==> config.mk <==
export PLATFORM = asap7
export DESIGN_NAME = fuzzy_mf_sched_flat
export DESIGN_NICKNAME = d
export VERILOG_FILES = /design/src/rtl/fuzzy_mf_sched_pkg.sv /design/src/rtl/fuzzy_mf_sched_if.sv /design/src/rtl/fuzzy_mf_sched_trap.sv /design/src/rtl/fuzzy_mf_sched.sv /design/src/flat_wrapper.sv
export SDC_FILE = /design/constraint.sdc
export NUM_CORES = 1
export LEC_CHECK = 0
export BUFFER_PORTS_ARGS = -buffer_cell BUFx2_ASAP7_75t_R
export CAP_MARGIN = 20
export CORE_ASPECT_RATIO = 2
export CORE_MARGIN = 1.2
export CORE_UTILIZATION = 44
export CORNER = TC
export CTS_BUF_LIST = BUFx2_ASAP7_75t_R BUFx4_ASAP7_75t_R BUFx8_ASAP7_75t_R
export DETAILED_ROUTE_END_ITERATION = 7
export SLEW_MARGIN = 30
export SYNTH_ARGS = -nofsm -noshare
export SYNTH_HDL_FRONTEND = slang
export SYNTH_SLANG_ARGS = --single-unit
==> constraint.sdc <==
# times in ps, capacitances in fF
create_clock -name clk -period 4970 [get_ports clk]
set_clock_uncertainty 10 [all_clocks]
set_input_delay 248.5 -clock clk [delete_from_list [all_inputs] [get_ports clk]]
set_output_delay 248.5 -clock clk [all_outputs]
set_load 1 [all_outputs]
==> src/rtl/fuzzy_mf_sched_pkg.sv <==
// Shared types and constants for the fuzzy membership-function scheduler.
// Holds the set index, FSM encoding, trapezoid parameter record and reset defaults.
package fuzzy_mf_sched_pkg;

    localparam int N_SETS = 3;

    typedef enum logic [1:0] {
        SET_NEG  = 2'd0,
        SET_ZERO = 2'd1,
        SET_POS  = 2'd2
    } set_idx_t;

    localparam logic [1:0] SET_LAST = 2'(N_SETS - 1);

    typedef logic [1:0] fsm_state_t;
    localparam fsm_state_t ST_IDLE = 2'd0;
    localparam fsm_state_t ST_EVAL = 2'd1;
    localparam fsm_state_t ST_DONE = 2'd2;

    localparam logic [15:0] MU_ONE       = 16'h7FFF;
    localparam logic [3:0]  CFG_ADDR_MAX = 4'd11;

    typedef struct packed {
        logic signed [7:0] a;
        logic signed [7:0] b;
        logic signed [7:0] c;
        logic signed [7:0] d;
    } trap_param_t;

    localparam trap_param_t DEF_NEG  = '{a: 8'sh80, b: 8'sh80, c: 8'shC0, d: 8'sh00};
    localparam trap_param_t DEF_ZERO = '{a: 8'shC0, b: 8'sh00, c: 8'sh00, d: 8'sh40};
    localparam trap_param_t DEF_POS  = '{a: 8'sh00, b: 8'sh40, c: 8'sh7F, d: 8'sh7F};

    function automatic trap_param_t set_field(input trap_param_t p, input logic [1:0] f,
                                              input logic signed [7:0] v);
        trap_param_t r;
        r = p;
        case (f)
            2'd0:    r.a = v;
            2'd1:    r.b = v;
            2'd2:    r.c = v;
            default: r.d = v;
        endcase
        return r;
    endfunction

endpackage

==> src/rtl/fuzzy_mf_sched_if.sv <==
// Sample/result handshake and configuration bus of the membership-function scheduler.
interface fuzzy_mf_sched_if;
    logic              cfg_we;
    logic [3:0]        cfg_addr;
    logic signed [7:0] cfg_wdata;
    logic              cfg_err;
    logic              in_valid;
    logic              in_ready;
    logic signed [7:0] x_in;
    logic              out_valid;
    logic              out_ready;
    logic [15:0]       mu_neg;
    logic [15:0]       mu_zero;
    logic [15:0]       mu_pos;
    logic              busy;

    modport slave (
        input  cfg_we, cfg_addr, cfg_wdata, in_valid, x_in, out_ready,
        output cfg_err, in_ready, out_valid, mu_neg, mu_zero, mu_pos, busy
    );

    modport master (
        output cfg_we, cfg_addr, cfg_wdata, in_valid, x_in, out_ready,
        input  cfg_err, in_ready, out_valid, mu_neg, mu_zero, mu_pos, busy
    );
endinterface

==> src/rtl/fuzzy_mf_sched_trap.sv <==
// Combinational trapezoidal membership function, Q1.15 result, truncating division.
// Flat top [b,c] yields MU_ONE; outside (a,d) yields zero; slopes are linear.
module fuzzy_mf_sched_trap
    import fuzzy_mf_sched_pkg::*;
(
    input  logic signed [7:0] x,
    input  logic signed [7:0] a,
    input  logic signed [7:0] b,
    input  logic signed [7:0] c,
    input  logic signed [7:0] d,
    output logic [15:0]       mu
);

    logic [7:0] num_s;
    logic [7:0] den_s;

    // Differences never exceed 255 inside a slope, so 8-bit wraparound gives the exact magnitude.
    always_comb begin
        num_s = 8'd0;
        den_s = 8'd1;
        mu    = 16'd0;
        if ((x >= b) && (x <= c)) begin
            mu = MU_ONE;
        end else if ((x <= a) || (x >= d)) begin
            mu = 16'd0;
        end else if (x < b) begin
            num_s = 8'(x - a);
            den_s = 8'(b - a);
            mu    = 16'({num_s, 15'd0} / {15'd0, den_s});
        end else begin
            num_s = 8'(d - x);
            den_s = 8'(d - c);
            mu    = 16'({num_s, 15'd0} / {15'd0, den_s});
        end
    end

endmodule

==> src/rtl/fuzzy_mf_sched.sv <==
// Evaluates neg/zero/pos membership of one captured sample by time-multiplexing
// a single trapezoid over the three parameter sets; results held until consumed.
module fuzzy_mf_sched
    import fuzzy_mf_sched_pkg::*;
(
    input  logic            clk,
    input  logic            rst,
    fuzzy_mf_sched_if.slave bus
);

    fsm_state_t        state_r;
    set_idx_t          idx_r;
    logic signed [7:0] x_r;
    trap_param_t       neg_r, zero_r, pos_r, sel_s;
    logic [15:0]       mu_s, mu_neg_r, mu_zero_r, mu_pos_r;
    logic              out_valid_r, cfg_err_r;
    logic              accept_s, cfg_ok_s;

    function automatic set_idx_t next_idx(input set_idx_t i);
        case (i)
            SET_NEG:  return SET_ZERO;
            SET_ZERO: return SET_POS;
            default:  return SET_POS;
        endcase
    endfunction

    assign accept_s = (state_r == ST_IDLE) && bus.in_valid;
    assign cfg_ok_s = bus.cfg_we && (state_r == ST_IDLE) && (bus.cfg_addr <= CFG_ADDR_MAX);

    // Sequencer: capture, walk idx over the sets, then hold results until consumed.
    always_ff @(posedge clk or posedge rst) begin
        if (rst) begin
            state_r     <= ST_IDLE;
            idx_r       <= SET_NEG;
            x_r         <= 8'sd0;
            out_valid_r <= 1'b0;
        end else begin
            case (state_r)
                ST_IDLE: begin
                    if (accept_s) begin
                        state_r <= ST_EVAL;
                        idx_r   <= SET_NEG;
                        x_r     <= bus.x_in;
                    end
                end
                ST_EVAL: begin
                    if (idx_r == SET_LAST) begin
                        state_r     <= ST_DONE;
                        idx_r       <= SET_NEG;
                        out_valid_r <= 1'b1;
                    end else begin
                        idx_r <= next_idx(idx_r);
                    end
                end
                ST_DONE: begin
                    if (bus.out_ready) begin
                        state_r     <= ST_IDLE;
                        out_valid_r <= 1'b0;
                    end
                end
                default: begin
                    state_r     <= ST_IDLE;
                    idx_r       <= SET_NEG;
                    out_valid_r <= 1'b0;
                end
            endcase
        end
    end

    // Parameter select feeding the shared trapezoid.
    always_comb begin
        sel_s = neg_r;
        case (idx_r)
            SET_NEG:  sel_s = neg_r;
            SET_ZERO: sel_s = zero_r;
            SET_POS:  sel_s = pos_r;
            default:  sel_s = neg_r;
        endcase
    end

    fuzzy_mf_sched_trap u_trap (
        .x  (x_r),
        .a  (sel_s.a),
        .b  (sel_s.b),
        .c  (sel_s.c),
        .d  (sel_s.d),
        .mu (mu_s)
    );

    // Result registers; sets not yet visited in this pass keep their old value.
    always_ff @(posedge clk or posedge rst) begin
        if (rst) begin
            mu_neg_r  <= 16'd0;
            mu_zero_r <= 16'd0;
            mu_pos_r  <= 16'd0;
        end else if (state_r == ST_EVAL) begin
            case (idx_r)
                SET_NEG:  mu_neg_r  <= mu_s;
                SET_ZERO: mu_zero_r <= mu_s;
                SET_POS:  mu_pos_r  <= mu_s;
                default:  mu_pos_r  <= mu_pos_r;
            endcase
        end
    end

    // Parameter file writes (IDLE only) and rejected-write pulse.
    always_ff @(posedge clk or posedge rst) begin
        if (rst) begin
            neg_r     <= DEF_NEG;
            zero_r    <= DEF_ZERO;
            pos_r     <= DEF_POS;
            cfg_err_r <= 1'b0;
        end else begin
            cfg_err_r <= bus.cfg_we && !cfg_ok_s;
            if (cfg_ok_s) begin
                case (bus.cfg_addr[3:2])
                    2'd0:    neg_r  <= set_field(neg_r,  bus.cfg_addr[1:0], bus.cfg_wdata);
                    2'd1:    zero_r <= set_field(zero_r, bus.cfg_addr[1:0], bus.cfg_wdata);
                    2'd2:    pos_r  <= set_field(pos_r,  bus.cfg_addr[1:0], bus.cfg_wdata);
                    default: pos_r  <= pos_r;
                endcase
            end
        end
    end

    assign bus.in_ready  = (state_r == ST_IDLE);
    assign bus.busy      = (state_r != ST_IDLE);
    assign bus.out_valid = out_valid_r;
    assign bus.cfg_err   = cfg_err_r;
    assign bus.mu_neg    = mu_neg_r;
    assign bus.mu_zero   = mu_zero_r;
    assign bus.mu_pos    = mu_pos_r;

endmodule

==> src/flat_wrapper.sv <==
// flat-port wrapper written by rule: the top's interface ports become plain ports
module fuzzy_mf_sched_flat import fuzzy_mf_sched_pkg::*;
  (clk, rst, bus_cfg_we, bus_cfg_addr, bus_cfg_wdata, bus_in_valid, bus_x_in, bus_out_ready, bus_cfg_err, bus_in_ready, bus_out_valid, bus_mu_neg, bus_mu_zero, bus_mu_pos, bus_busy);
  fuzzy_mf_sched_if bus_i ();
  input  logic clk;
  input  logic rst;
  input wire logic [$bits(bus_i.cfg_we)-1:0] bus_cfg_we;
  input wire logic [$bits(bus_i.cfg_addr)-1:0] bus_cfg_addr;
  input wire logic [$bits(bus_i.cfg_wdata)-1:0] bus_cfg_wdata;
  input wire logic [$bits(bus_i.in_valid)-1:0] bus_in_valid;
  input wire logic [$bits(bus_i.x_in)-1:0] bus_x_in;
  input wire logic [$bits(bus_i.out_ready)-1:0] bus_out_ready;
  output wire logic [$bits(bus_i.cfg_err)-1:0] bus_cfg_err;
  output wire logic [$bits(bus_i.in_ready)-1:0] bus_in_ready;
  output wire logic [$bits(bus_i.out_valid)-1:0] bus_out_valid;
  output wire logic [$bits(bus_i.mu_neg)-1:0] bus_mu_neg;
  output wire logic [$bits(bus_i.mu_zero)-1:0] bus_mu_zero;
  output wire logic [$bits(bus_i.mu_pos)-1:0] bus_mu_pos;
  output wire logic [$bits(bus_i.busy)-1:0] bus_busy;
  assign bus_i.cfg_we = bus_cfg_we;
  assign bus_i.cfg_addr = bus_cfg_addr;
  assign bus_i.cfg_wdata = bus_cfg_wdata;
  assign bus_i.in_valid = bus_in_valid;
  assign bus_i.x_in = bus_x_in;
  assign bus_i.out_ready = bus_out_ready;
  assign bus_cfg_err = bus_i.cfg_err;
  assign bus_in_ready = bus_i.in_ready;
  assign bus_out_valid = bus_i.out_valid;
  assign bus_mu_neg = bus_i.mu_neg;
  assign bus_mu_zero = bus_i.mu_zero;
  assign bus_mu_pos = bus_i.mu_pos;
  assign bus_busy = bus_i.busy;
  fuzzy_mf_sched u_core (.clk(clk), .rst(rst), .bus(bus_i));
endmodule
==> After elaboration in Yosys (flattened, before gate mapping) <==
Index checks and enable logic that the tools add are counted.
{ "word_totals": {"elab_cells": 93, "reg_bits": 158, "output_inout_bits": 52, "input_bits": 25} }
{ "classes": {"bitwise_logic": 3, "n_lt_le_gt_ge": 6, "n_eq_ne": 11, "reduce_logical": 32, "add_sub_neg": 4, "div_mod_pow": 2, "n_mux": 15} }
{ "ops": {"columns": ["cell", "n"], "rows": [
  ["32-bit case mux with 2 select lines", 1],
  ["16-bit two-way mux", 3],
  ["23-bit by 8-bit divider with 23-bit output", 2],
  ["3-bit AND reduction", 14],
  ["8-bit subtractor", 4],
  ["8-bit >= comparator", 2],
  ["8-bit <= comparator", 2],
  ["2-bit two-way mux", 6],
  ["2-bit case mux with 3 select lines", 2],
  ["2-bit AND reduction", 5],
  ["2-bit by 1-bit equality test with 1-bit output (second input constant)", 4],
  ["2-bit equality test (second input constant)", 4],
  ["2-bit zero test", 4],
  ["8-bit < comparator", 1],
  ["1-bit logical AND", 5],
  ["4-bit <= comparator (second input constant)", 1],
  ["2-bit by 1-bit != test with 1-bit output (second input constant)", 2],
  ["1-bit NOT", 3],
  ["1-bit case mux with 3 select lines", 1],
  ["3-bit OR reduction", 1],
  ["1-bit two-way mux", 2],
  ["2-bit != test (second input constant)", 1],
  ["2-bit nonzero test", 1],
  ["1-bit zero test", 1],
  ["1-bit logical OR", 1]
]} }

==> Depth between registers and ports, before layout <==
Gate-level depths: netlist (run 1).
{ "depth": {"word_depth": 7, "ltp_mapped": 178, "mapped_depth_nobuf": 158} }

==> Cells and area by module <==
A second synthesis (run 1) with hierarchy kept.
{ "hier_totals": {"cells_unflattened": 5791, "area_unflattened_um2": 674.063} }
{ "by_module_without_submodules": {"columns": ["module", "seq_area_each_um2", "cells_per_inst", "n_inst", "area_each_um2"], "rows": [
  ["fuzzy_mf_sched_trap", 0.000, 4963, 1, 556.475],
  ["fuzzy_mf_sched", 59.895, 828, 1, 117.588]
]} }

==> Least setup slack after synthesis (run 1) <==
OpenSTA, ideal clock, no wires.
{ "synth_timing": {"path_kind": "reg2reg", "startpoint": "reg u_core.idx_r[1]", "endpoint": "reg u_core.mu_neg_r[0], in the netlist u_core.bus.mu_neg[0]", "setup_ps": 19.0, "synth_period_minus_slack_ps": 5178.1, "path_stages_with_launch": 177, "setup_slack_ps": -208.1, "t_required_ps": 4941.0, "arrival_ps": 5149.1, "n_path_buf": 24, "path_cell_list": "DFFASRHQNx1 BUFx6f INVx1 BUFx2 OR3x1 OA211x2 BUFx3 NAND2x1 FAx1 INVx1 FAx1 FAx1 INVx1 MAJx2 AO32x1 XNOR2x2 INVx1 OR5x1 (+141 left out) MAJx2 AOI221x1 OR3x1 OR4x1 AO32x1 BUFx3 OR4x1 XNOR2x2 AND5x1 AND5x2 AND2x4 AO21x1 XNOR2x1 XNOR2x2 AND5x1 AO21x1 OA22x2 AO31x2"} }
{ "synth_via": {"elab_chain_len": 7, "word_cells_on_any_way": 21, "classes_between": "add/sub: 4; div: 2; order compare: 5; eq/ne: 2; mux: 4; reduce/logical: 4"} }
{ "synth_lines": {"columns": ["element", "line_no", "source"], "rows": [
  ["start: declaration", "fuzzy_mf_sched.sv:12", "set_idx_t idx_r;"],
  ["start signal: assignment", "fuzzy_mf_sched.sv:52", "idx_r <= next_idx(idx_r);"],
  ["2-bit equality test / 2-bit by 1-bit equality test with 1-bit output (equally long branches)", "fuzzy_mf_sched.sv:73", "case (idx_r)"],
  ["32-bit case mux with 2 select lines", "fuzzy_mf_sched.sv:73", null],
  ["8-bit subtractor (on tied branches)", null, null],
  ["23-bit by 8-bit divider with 23-bit output (on tied branches)", "fuzzy_mf_sched_trap.sv:33, fuzzy_mf_sched_trap.sv:29", null],
  ["16-bit two-way mux", "fuzzy_mf_sched_trap.sv:26", "end else if (x < b) begin"],
  ["16-bit two-way mux", "fuzzy_mf_sched_trap.sv:24", "end else if ((x <= a) || (x >= d)) begin"],
  ["16-bit two-way mux", "fuzzy_mf_sched_trap.sv:22", "if ((x >= b) && (x <= c)) begin"],
  ["end signal: assignment", "fuzzy_mf_sched.sv:98", "SET_NEG: mu_neg_r <= mu_s;"],
  ["end: declaration", "fuzzy_mf_sched.sv:15", "logic [15:0] mu_s, mu_neg_r, mu_zero_r, mu_pos_r;"]
]} }
Several ways; a longest one is shown, not always the timed one.
A chain may end at the register's enable or synchronous reset.

==> Worst setup path in the final report (run 1) <==
{ "layout_timing": {"startpoint": "reg u_core.idx_r[1]", "endpoint": "reg u_core.mu_pos_r[0], in the netlist u_core.bus.mu_pos[0]"} }
{ "layout_via": {"elab_chain_len": 7, "word_cells_on_any_way": 20, "classes_between": "add/sub: 4; div: 2; order compare: 5; eq/ne: 2; mux: 4; reduce/logical: 3"} }
{ "layout_lines": {"columns": ["element", "line_no", "source"], "rows": [
  ["2-bit equality test / 2-bit by 1-bit equality test with 1-bit output (equally long branches)", "fuzzy_mf_sched.sv:73, fuzzy_mf_sched.sv:97", null],
  ["32-bit case mux with 2 select lines", "fuzzy_mf_sched.sv:73", null],
  ["8-bit subtractor (on tied branches)", null, null],
  ["23-bit by 8-bit divider with 23-bit output (on tied branches)", "fuzzy_mf_sched_trap.sv:33, fuzzy_mf_sched_trap.sv:29", null],
  ["16-bit two-way mux", "fuzzy_mf_sched_trap.sv:26", null],
  ["16-bit two-way mux", "fuzzy_mf_sched_trap.sv:24", null],
  ["16-bit two-way mux", "fuzzy_mf_sched_trap.sv:22", null],
  ["end signal: assignment", "fuzzy_mf_sched.sv:100", "SET_POS: mu_pos_r <= mu_s;"],
  ["end signal: assignment", "fuzzy_mf_sched.sv:101", "default: mu_pos_r <= mu_pos_r;"],
  ["end: declaration", "fuzzy_mf_sched.sv:15", null]
]} }
Several ways; a longest one is shown, not always the timed one.

==> results of run 1 <==
[registers in the layout (all words and copies together), names as in the netlist]
signal	cells
u_core.bus.mu_neg	16
u_core.bus.mu_pos	16
u_core.state_r	2
u_core.bus.out_valid	1
u_core.zero_r	32
u_core.x_r	8
u_core.idx_r	2
u_core.bus.cfg_err	1
u_core.pos_r	32
u_core.neg_r	32
u_core.bus.mu_zero	16
[kinds of logic (layout without fill, tap and decap cells)]
group,after synthesis,count (layout)
xor gates and xnor gates,505,505
DFF,158,158
other,1,158
and+or+nand+nor,2162,2165
buffers and inverters,635,823
adders and majority gates,136,136
AOI/OAI and AO/OA,1800,1804
[through the flow]
step / setup WS [ps] / TNS [ps] / std cells
6_report: 82.47 / 0 / 6247
3_3_place_gp: -52.41 / -154.5 / 6078
2_1_floorplan: -43.65 / -130.4 / 5554
3_5_place_dp: -89.77 / -266.3 / 6080
5_1_grt: -11.31 / -33.47 / 6247
4_1_cts: 1.839 / 0 / 6122
[repair_timing]
| item | in CTS | in global routing |
|---|---|---|
| pin swaps | 10 | 103 |
| endpoints found under the setup margin | 6 | 6 |
| setup buffers | 9 | 117 |
| gates resized for setup | 14 | 50 |
| cloned | 1 | 7 |
[routing by layer]
layer / vias to the layer above / GRT usage (%) / wire, microns
M7: - / 0.2403 / 40
M6: 13 / 0.01118 / 9
M5: 15 / 4.021 / 837
M4: 464 / 1.397 / 1286
M3: 2963 / 34.61 / 11830
M2: 31460 / 23.77 / 5727
M1: 20410 / - / -
[final cells by class]
class / instances / area [sq um]
clock buffer: 18 / 3.047
clock inverter: 14 / 2.785
fill: 7848 / 757.8
inverter: 277 / 12.48
multi-input combinational: 4610 / 544.2
sequential: 158 / 59.89
tap: 498 / 14.52
tie: 158 / 6.911
timing repair buffer: 514 / 46.22
[worst max path at each step]
stage / end / slack [ps] / cells past startpoint
after floorplan: u_core.bus.mu_neg[0] / -44 / 174
after global placement: u_core.bus.mu_zero[0] / -52 / 153
after detailed placement: u_core.bus.mu_zero[0] / -90 / 156
after CTS: u_core.bus.mu_zero[0] / 2 / 157
after global routing: u_core.bus.mu_neg[0] / -11 / 158
final: u_core.bus.mu_pos[0] / 82 / 155
[cell usage in the layout, fill, tap and decap left out, drive strengths merged, types with 68 or more instances in the layout]
cell       instances
XOR2              68
BUF              532
XNOR2            437
NOR2             162
AO221             85
OA31              78
AO211             68
AND4             138
AOI21            142
OA21             324
NAND3             77
AND3             273
AO31              81
OAI21            104
OR3              275
MAJ              101
OR4              130
OR2              129
TIEHI            158
DFFASRHQN        158
INV              285
AOI211            89
OA211            154
NAND2            458
AO21             460
AND2             368
[critical path, delay by kind of cell (launching register included)]
family	cells	cell delay [ps]
xor+xnor	10	359
buf+inv	21	397
flops	1	79
simple gates	42	1392
fa+ha+maj	21	672
compound gates	61	1923
==> flow_summary.ini, run 1 <==
[run_status]
status = complete, no violations

[setup_path]
worstPathMaxFanout = 9
cp_common_cell = FAx1
required_ps = 5017
critPathKind = register to register
r2r_end = u_core.bus.mu_pos[0]
cp_slowest_cell = DFFASRHQNx1
r2r-start = u_core.idx_r[1]
r2r_cells = 155
rrSetupSlack_ps = 82
crit_path_start_kind = register
cp-end-kind = register
startpoint = u_core.idx_r[1]
critPathArrivalTime_ps = 4934
slowest_delay_ps = 79

[placement]
gp_congestion = 0.6460
io_buffers = 76
placed_area_sq_um = 669.3
dpl.hpwl_microns = 15530

[global_routing]
grt_usage_pct = 13.52
grt_pass1_wl_microns = 28320
grt_max_degree = 67
gr-total-overflow = 0
grt_pass1_vias = 49580

[sta]
whs_ps = 47.59
finalSetupViolCount = 0
worst_slew_margin_rel_pct = 35.10
max_freq_ghz = 0.2046
tightest_slew_ps = 207.7
finalHoldViolations = 0
final.min_clock_period_ps = 4888
final_max_slew_viol_count = 0
post-route-period-util_pct = 98.34

[floorplan]
fp.dieW_microns = 29.44
die_y_microns = 56.47
io_pins = 77
core_sq_um = 1448
start_util_pct = 44.43
die-area_sq_um = 1662
num_rows = 199

[yosys]
netlist_instances = 5397
ys_seq_area_share_pct = 9.311
yosys.area.top_type = XNOR2x2
yosysUniqueCellTypes = 59
ys_warn_count = 1
avgSynthCellArea_sq_um = 0.1192
synth_most_common_cell = NAND2x1
synth_comb_area_leader = compound AO/OA/AOI/OAI gates
synth_xor_area_share_pct = 12.62
synthAdderAreaFrac_pct = 3.171
synth-seq-cells = 158
synth_top_cell_area_share_pct = 10.57
synth_compound_area_share_pct = 35.95
async_reset_ff_share_pct = 100.0
synthSimpleGateAreaFrac_pct = 32.28
ys_top_cells_by_area = XNOR2x2 11%, DFFASRHQNx1 9.3%, NAND2x1 6.1%, AO21x1 6.1%, OA21x2 5.1%
synth_common_cells = 452 x NAND2x1, 449 x AO21x1, 424 x XNOR2x2, 365 x AND2x2, 324 x OA21x2
synth_area_sq_um = 643.3
synth_top_flop_cell = DFFASRHQNx1

[final_layout]
insertedDiodeCount = 0
design_area_sq_um = 690.0
area_growth_syn_to_layout_pct = 7.271
fin_util_pct = 47.66
nets = 5796
final_layout_size_suffix_gt1_share_pct = 43.76

[cts]
clkLatencyLatePin_ps = 77
cts_tree = done
root_buffer = BUFx8
htreeDepth = 4
cts_hold_buf = 0
clkSinkCount = 158
path_clk_slew_ps = 20
cts_buffers = 17
cts_buffer_depth = 2

[min_path]
hp-class = register to register
worstHoldEndpoint = u_core.zero_r[5]
min_from = u_core.zero_r[5]
hold_depth = 1

[detailed_routing]
wl_per_cell_microns = 3.158
first_iter_violations = 1045
firstDrtPassIters = 4
via_per_inst = 8.856
wirelength_microns = 19730
num_vias = 55320
antenna_left = 0
drc_errors = 0

[flow_run]
maxCapViolations = 0
Power of run 1 is left out: the tool's default activity adds up to more than one toggle a clock period on the data nets, which glitch-free logic cannot reach.
==> inputs of run 2 (changes only) <==
RECOVER_POWER = 25   (was default)
==> flow_summary.ini, run 2 (synthesis results as in run 1) <==
[cts]
clkSinkCount = 158
clkLatencyLatePin_ps = 76
root_buffer = BUFx8
htreeDepth = 4
cts_tree = done
cts_buffer_depth = 2
cts_buffers = 17
path_clk_slew_ps = 19

[setup_path]
rrSetupSlack_ps = 75
worstPathMaxFanout = 11
crit_path_start_kind = register
path_buf_inv = 21
required_ps = 5016
critical-path-top-delay-family = compound AO/OA/AOI/OAI gates
critPathKind = register to register
slowest_delay_ps = 79
cp-end-kind = register
cp_common_cell = FAx1
critPathArrivalTime_ps = 4941
cp_slowest_cell = DFFASRHQNx1

[sta]
max_freq_ghz = 0.2043
worst_slew_margin_rel_pct = -27.16
post-route-period-util_pct = 98.49
finalHoldViolations = 0
final.min_clock_period_ps = 4895
setup_ws_ps = 74.99
finalSetupViolCount = 0
final_max_slew_viol_count = 44
tightest_slew_ps = 406.9

[detailed_routing]
drc_errors = 0
wirelength_microns = 19710
first_iter_violations = 1009
num_vias = 55350
firstDrtPassIters = 4
wl_per_cell_microns = 3.155
antenna_left = 0
via_per_inst = 8.860

[final_layout]
layout_common_cells = 444 x NAND2x1, 434 x AO21x1, 425 x XNOR2x2
fin_cells = 6247
insertedDiodeCount = 0
final_layout_size_suffix_gt1_share_pct = 43.75
nets = 5796
design_area_sq_um = 689.5
multiInputGateArea_sq_um = 544.2
top_regs = u_core.neg_r (32), u_core.pos_r (32), u_core.zero_r (32)
layout_commonest_cell = NAND2x1
area_growth_syn_to_layout_pct = 7.192
nFillCells = 7852
seq_area_sq_um = 59.89

[global_routing]
grt_max_degree = 67
grt_usage_pct = 13.52
grt_pass1_vias = 49580
gr-total-overflow = 0
grt_pass1_wl_microns = 28320

[floorplan]
die-area_sq_um = 1662
io_pins = 77
die_y_microns = 56.47
start_util_pct = 44.43
num_rows = 199
fp.dieW_microns = 29.44
core_sq_um = 1448

[run_status]
status = complete, but fails checks
violations = max-slew violations

[placement]
io_buffers = 76
dp_cells = 6080
dpl.hpwl_microns = 15530
placed_area_sq_um = 669.3
gp_congestion = 0.6460
pre_cts_ws_ps = -89.77

[flow_run]
maxCapViolations = 0

[min_path]
hp-class = register to register
[run 2: cell count changes in the layout (fill, tap and decap cells not counted)]
cell    before  now
INVx4        2    1
BUFx3      399  397
BUFx2       79   83
BUFx6f      34   33
BUFx24       1    0
INVx1      257  258
[run 2: path summary, 6_finish.rpt]
| check | startpoint | to | depth (start not counted) |
|---|---|---|---|
| worst max-delay path | u_core.idx_r[1] | u_core.bus.mu_pos[0] | 153 |
| worst min register to register | u_core.zero_r[5] | u_core.zero_r[5] | 1 |
| worst min-delay path | u_core.zero_r[5] | u_core.zero_r[5] | 1 |
| min in group asynchronous | rst | u_core.pos_r[27] | 2 |
| worst max register to register | u_core.idx_r[1] | u_core.bus.mu_pos[0] | 153 |
| max in group asynchronous | rst | u_core.pos_r[6] | 4 |
[run 2: final cells by class]
| cell class | instances | area share (%) |
|---|---|---|
| clock buffer | 18 | 0.4419 |
| timing repair buffer | 514 | 6.635 |
| multi-input combinational | 4610 | 78.92 |
| tap | 498 | 2.106 |
| inverter | 277 | 1.804 |
| clock inverter | 14 | 0.4039 |
| tie | 158 | 1.002 |
| sequential | 158 | 8.686 |
[run 2: repair_timing]
item                                    in CTS  in global routing
endpoints found under the setup margin       6                  6
resized for setup                           14                 50
setup buffers                                9                117
hold buffers                                 0                  0
gates cloned                                 1                  7
pin swaps                                   10                103
[run 2: worst register-to-register path, delay by kind of cell, from the launching register on]
| family | cells | stage delay (ps) |
|---|---|---|
| adders and majority gates | 19 | 620 |
| AOI/OAI and AO/OA | 61 | 1956 |
| DFF | 1 | 79 |
| and+or+nand+nor | 43 | 1440 |
| buffers and inverters | 21 | 457 |
| xor gates and xnor gates | 9 | 317 |
[run 2: metal layers]
metal / track usage (%) / vias up / wire length, microns
M7: 0.2403 / - / 40
M6: 0.01118 / 12 / 3
M5: 4.021 / 14 / 823
M4: 1.397 / 435 / 1299
M3: 34.61 / 2966 / 11820
M2: 23.77 / 31510 / 5722
M1: - / 20410 / -
[run 2: stage by stage]
| stage | TNS (ps) | utilization, % | hold WS, ps |
|---|---|---|---|
| after floorplan | -130.4 | - | 45.61 |
| after global placement | -154.5 | 46.21 | 47.59 |
| after detailed placement | -266.3 | 46.23 | 48.10 |
| after CTS | 0 | 46.71 | 47.57 |
| after global routing | -33.48 | 47.62 | 49.20 |
| final | 0 | 47.62 | 47.45 |
Power of run 2 is left out for the same reason.
==> inputs of run 3 (changes only) <==
CAP_MARGIN = 25   (was 20)
PLACE_DENSITY = 0.69   (was default)
==> flow_summary.ini, run 3 (synthesis results as in run 1) <==
[min_path]
min_from = u_core.pos_r[5]
hp-class = register to register
worstHoldEndpoint = u_core.pos_r[5]
hold_depth = 1

[cts]
cts_buffers = 17
clkSinkCount = 158
cts_buffer_depth = 2
cts_tree = done
cts_hold_buf = 0
path_clk_slew_ps = 20
clkLatencyLatePin_ps = 72
htreeDepth = 4
root_buffer = BUFx8

[floorplan]
num_rows = 199
io_pins = 77
die_y_microns = 56.47
core_sq_um = 1448
start_util_pct = 44.43
die-area_sq_um = 1662
fp.dieW_microns = 29.44

[sta]
tns_ps = 0
tightest_slew_ps = 283.8
final_max_slew_viol_count = 0
post-route-period-util_pct = 98.29
worst_slew_margin_rel_pct = 11.33
finalSetupViolCount = 0
finalHoldViolations = 0
final.min_clock_period_ps = 4885
max_freq_ghz = 0.2047

[setup_path]
rrSetupSlack_ps = 85
cp-end-kind = register
r2r_end = u_core.bus.mu_pos[0]
critPathKind = register to register
cp_common_cell = FAx1
worstPathMaxFanout = 10
slowest_delay_ps = 68
r2r-start = u_core.idx_r[1]
crit_path_start_kind = register
critPathArrivalTime_ps = 4924
cp_slowest_cell = DFFASRHQNx1
required_ps = 5010
r2r_cells = 163

[detailed_routing]
via_per_inst = 8.776
m4_length_microns = 1533
num_vias = 54990
antenna_left = 0
firstDrtPassIters = 4
wirelength_microns = 18920
dr_wl_m3_microns = 11330
drc_errors = 0
wl_per_cell_microns = 3.019
first_iter_violations = 1104
wl_m2_microns = 4982

[placement]
dpl.hpwl_microns = 14880
gp_congestion = 0.6307
io_buffers = 76

[final_layout]
top_regs = u_core.neg_r (32), u_core.pos_r (32), u_core.zero_r (32)
final_layout_size_suffix_gt1_share_pct = 44.19
insertedDiodeCount = 0
layout_commonest_cell = NAND2x1
area_growth_syn_to_layout_pct = 7.734
layout_common_cells = 439 x NAND2x1, 435 x AO21x1, 425 x XNOR2x2
nets = 5815

[flow_run]
maxCapViolations = 0

[global_routing]
gr-total-overflow = 0
grt_usage_pct = 12.93
grt_pass1_vias = 50200
grt_pass1_wl_microns = 27480
grt_max_degree = 71

[run_status]
status = complete, no violations
[run 3: layout make-up]
class	instances	area, sq um
fillers	7619	754.8
clock inverters	14	3.149
tie cells	158	6.911
clock buffers	18	3.047
flip-flops and latches	158	59.89
multi-input cells	4610	545.6
well taps	498	14.52
inverters	277	12.47
repair buffers	533	47.40
[run 3: critical path: cells and delay by family, from the launching register on]
family | cells | cell delay [ps]
adders and majority gates | 21 | 655
AOI/OAI and AO/OA | 60 | 1790
xor gates and xnor gates | 11 | 398
DFF | 1 | 68
and+or+nand+nor | 47 | 1422
buffers and inverters | 24 | 485
[run 3: through the flow]
step / hold slack [ps] / setup WS, ps / instances / instance area (sq um) / util [%]
6_report: 47.34 / 85.15 / 6266 / 693.0 / 47.87
5_1_grt: 50.34 / -13.61 / 6266 / 693.0 / 47.87
4_1_cts: 47.78 / 3.769 / 6128 / 677.6 / 46.80
3_5_place_dp: 48.35 / -184.1 / 6047 / 666.1 / 46.01
3_3_place_gp: 47.85 / -151.7 / 6045 / 665.9 / 45.99
2_1_floorplan: 45.61 / -43.65 / 5554 / 652.4 / -
[run 3: what timing repair did]
| item | 4_1_cts | 5_1_grt |
|---|---|---|
| gates resized for setup | 29 | 61 |
| endpoints found under the hold margin | 0 | 0 |
| pin swaps | 31 | 135 |
| gates cloned | 3 | 5 |
| setup buffers | 46 | 132 |
| setup endpoints to repair | 6 | 6 |
[run 3: worst max path at each step]
stage / from / to / slack [ps] / cells past startpoint
2_1_floorplan: u_core.idx_r[1] / u_core.bus.mu_neg[0] / -44 / 174
5_1_grt: u_core.idx_r[1] / u_core.bus.mu_zero[0] / -14 / 163
3_5_place_dp: u_core.idx_r[1] / u_core.bus.mu_zero[0] / -184 / 154
6_report: u_core.idx_r[1] / u_core.bus.mu_pos[0] / 85 / 163
3_3_place_gp: u_core.idx_r[1] / u_core.bus.mu_zero[0] / -152 / 152
4_1_cts: u_core.idx_r[1] / u_core.bus.mu_pos[0] / 4 / 161
[run 3: per-layer routing]
layer	vias up	part of all wire (%)	global-route usage, %
M1	20460	-	-
M2	30730	26	21.45
M3	3317	60	33.27
M4	485	8.1	1.628
M5	4	5.6	4.853
M6	2	0.042	0.02236
M7	-	0.042	0.04608
Power of run 3 is left out for the same reason.
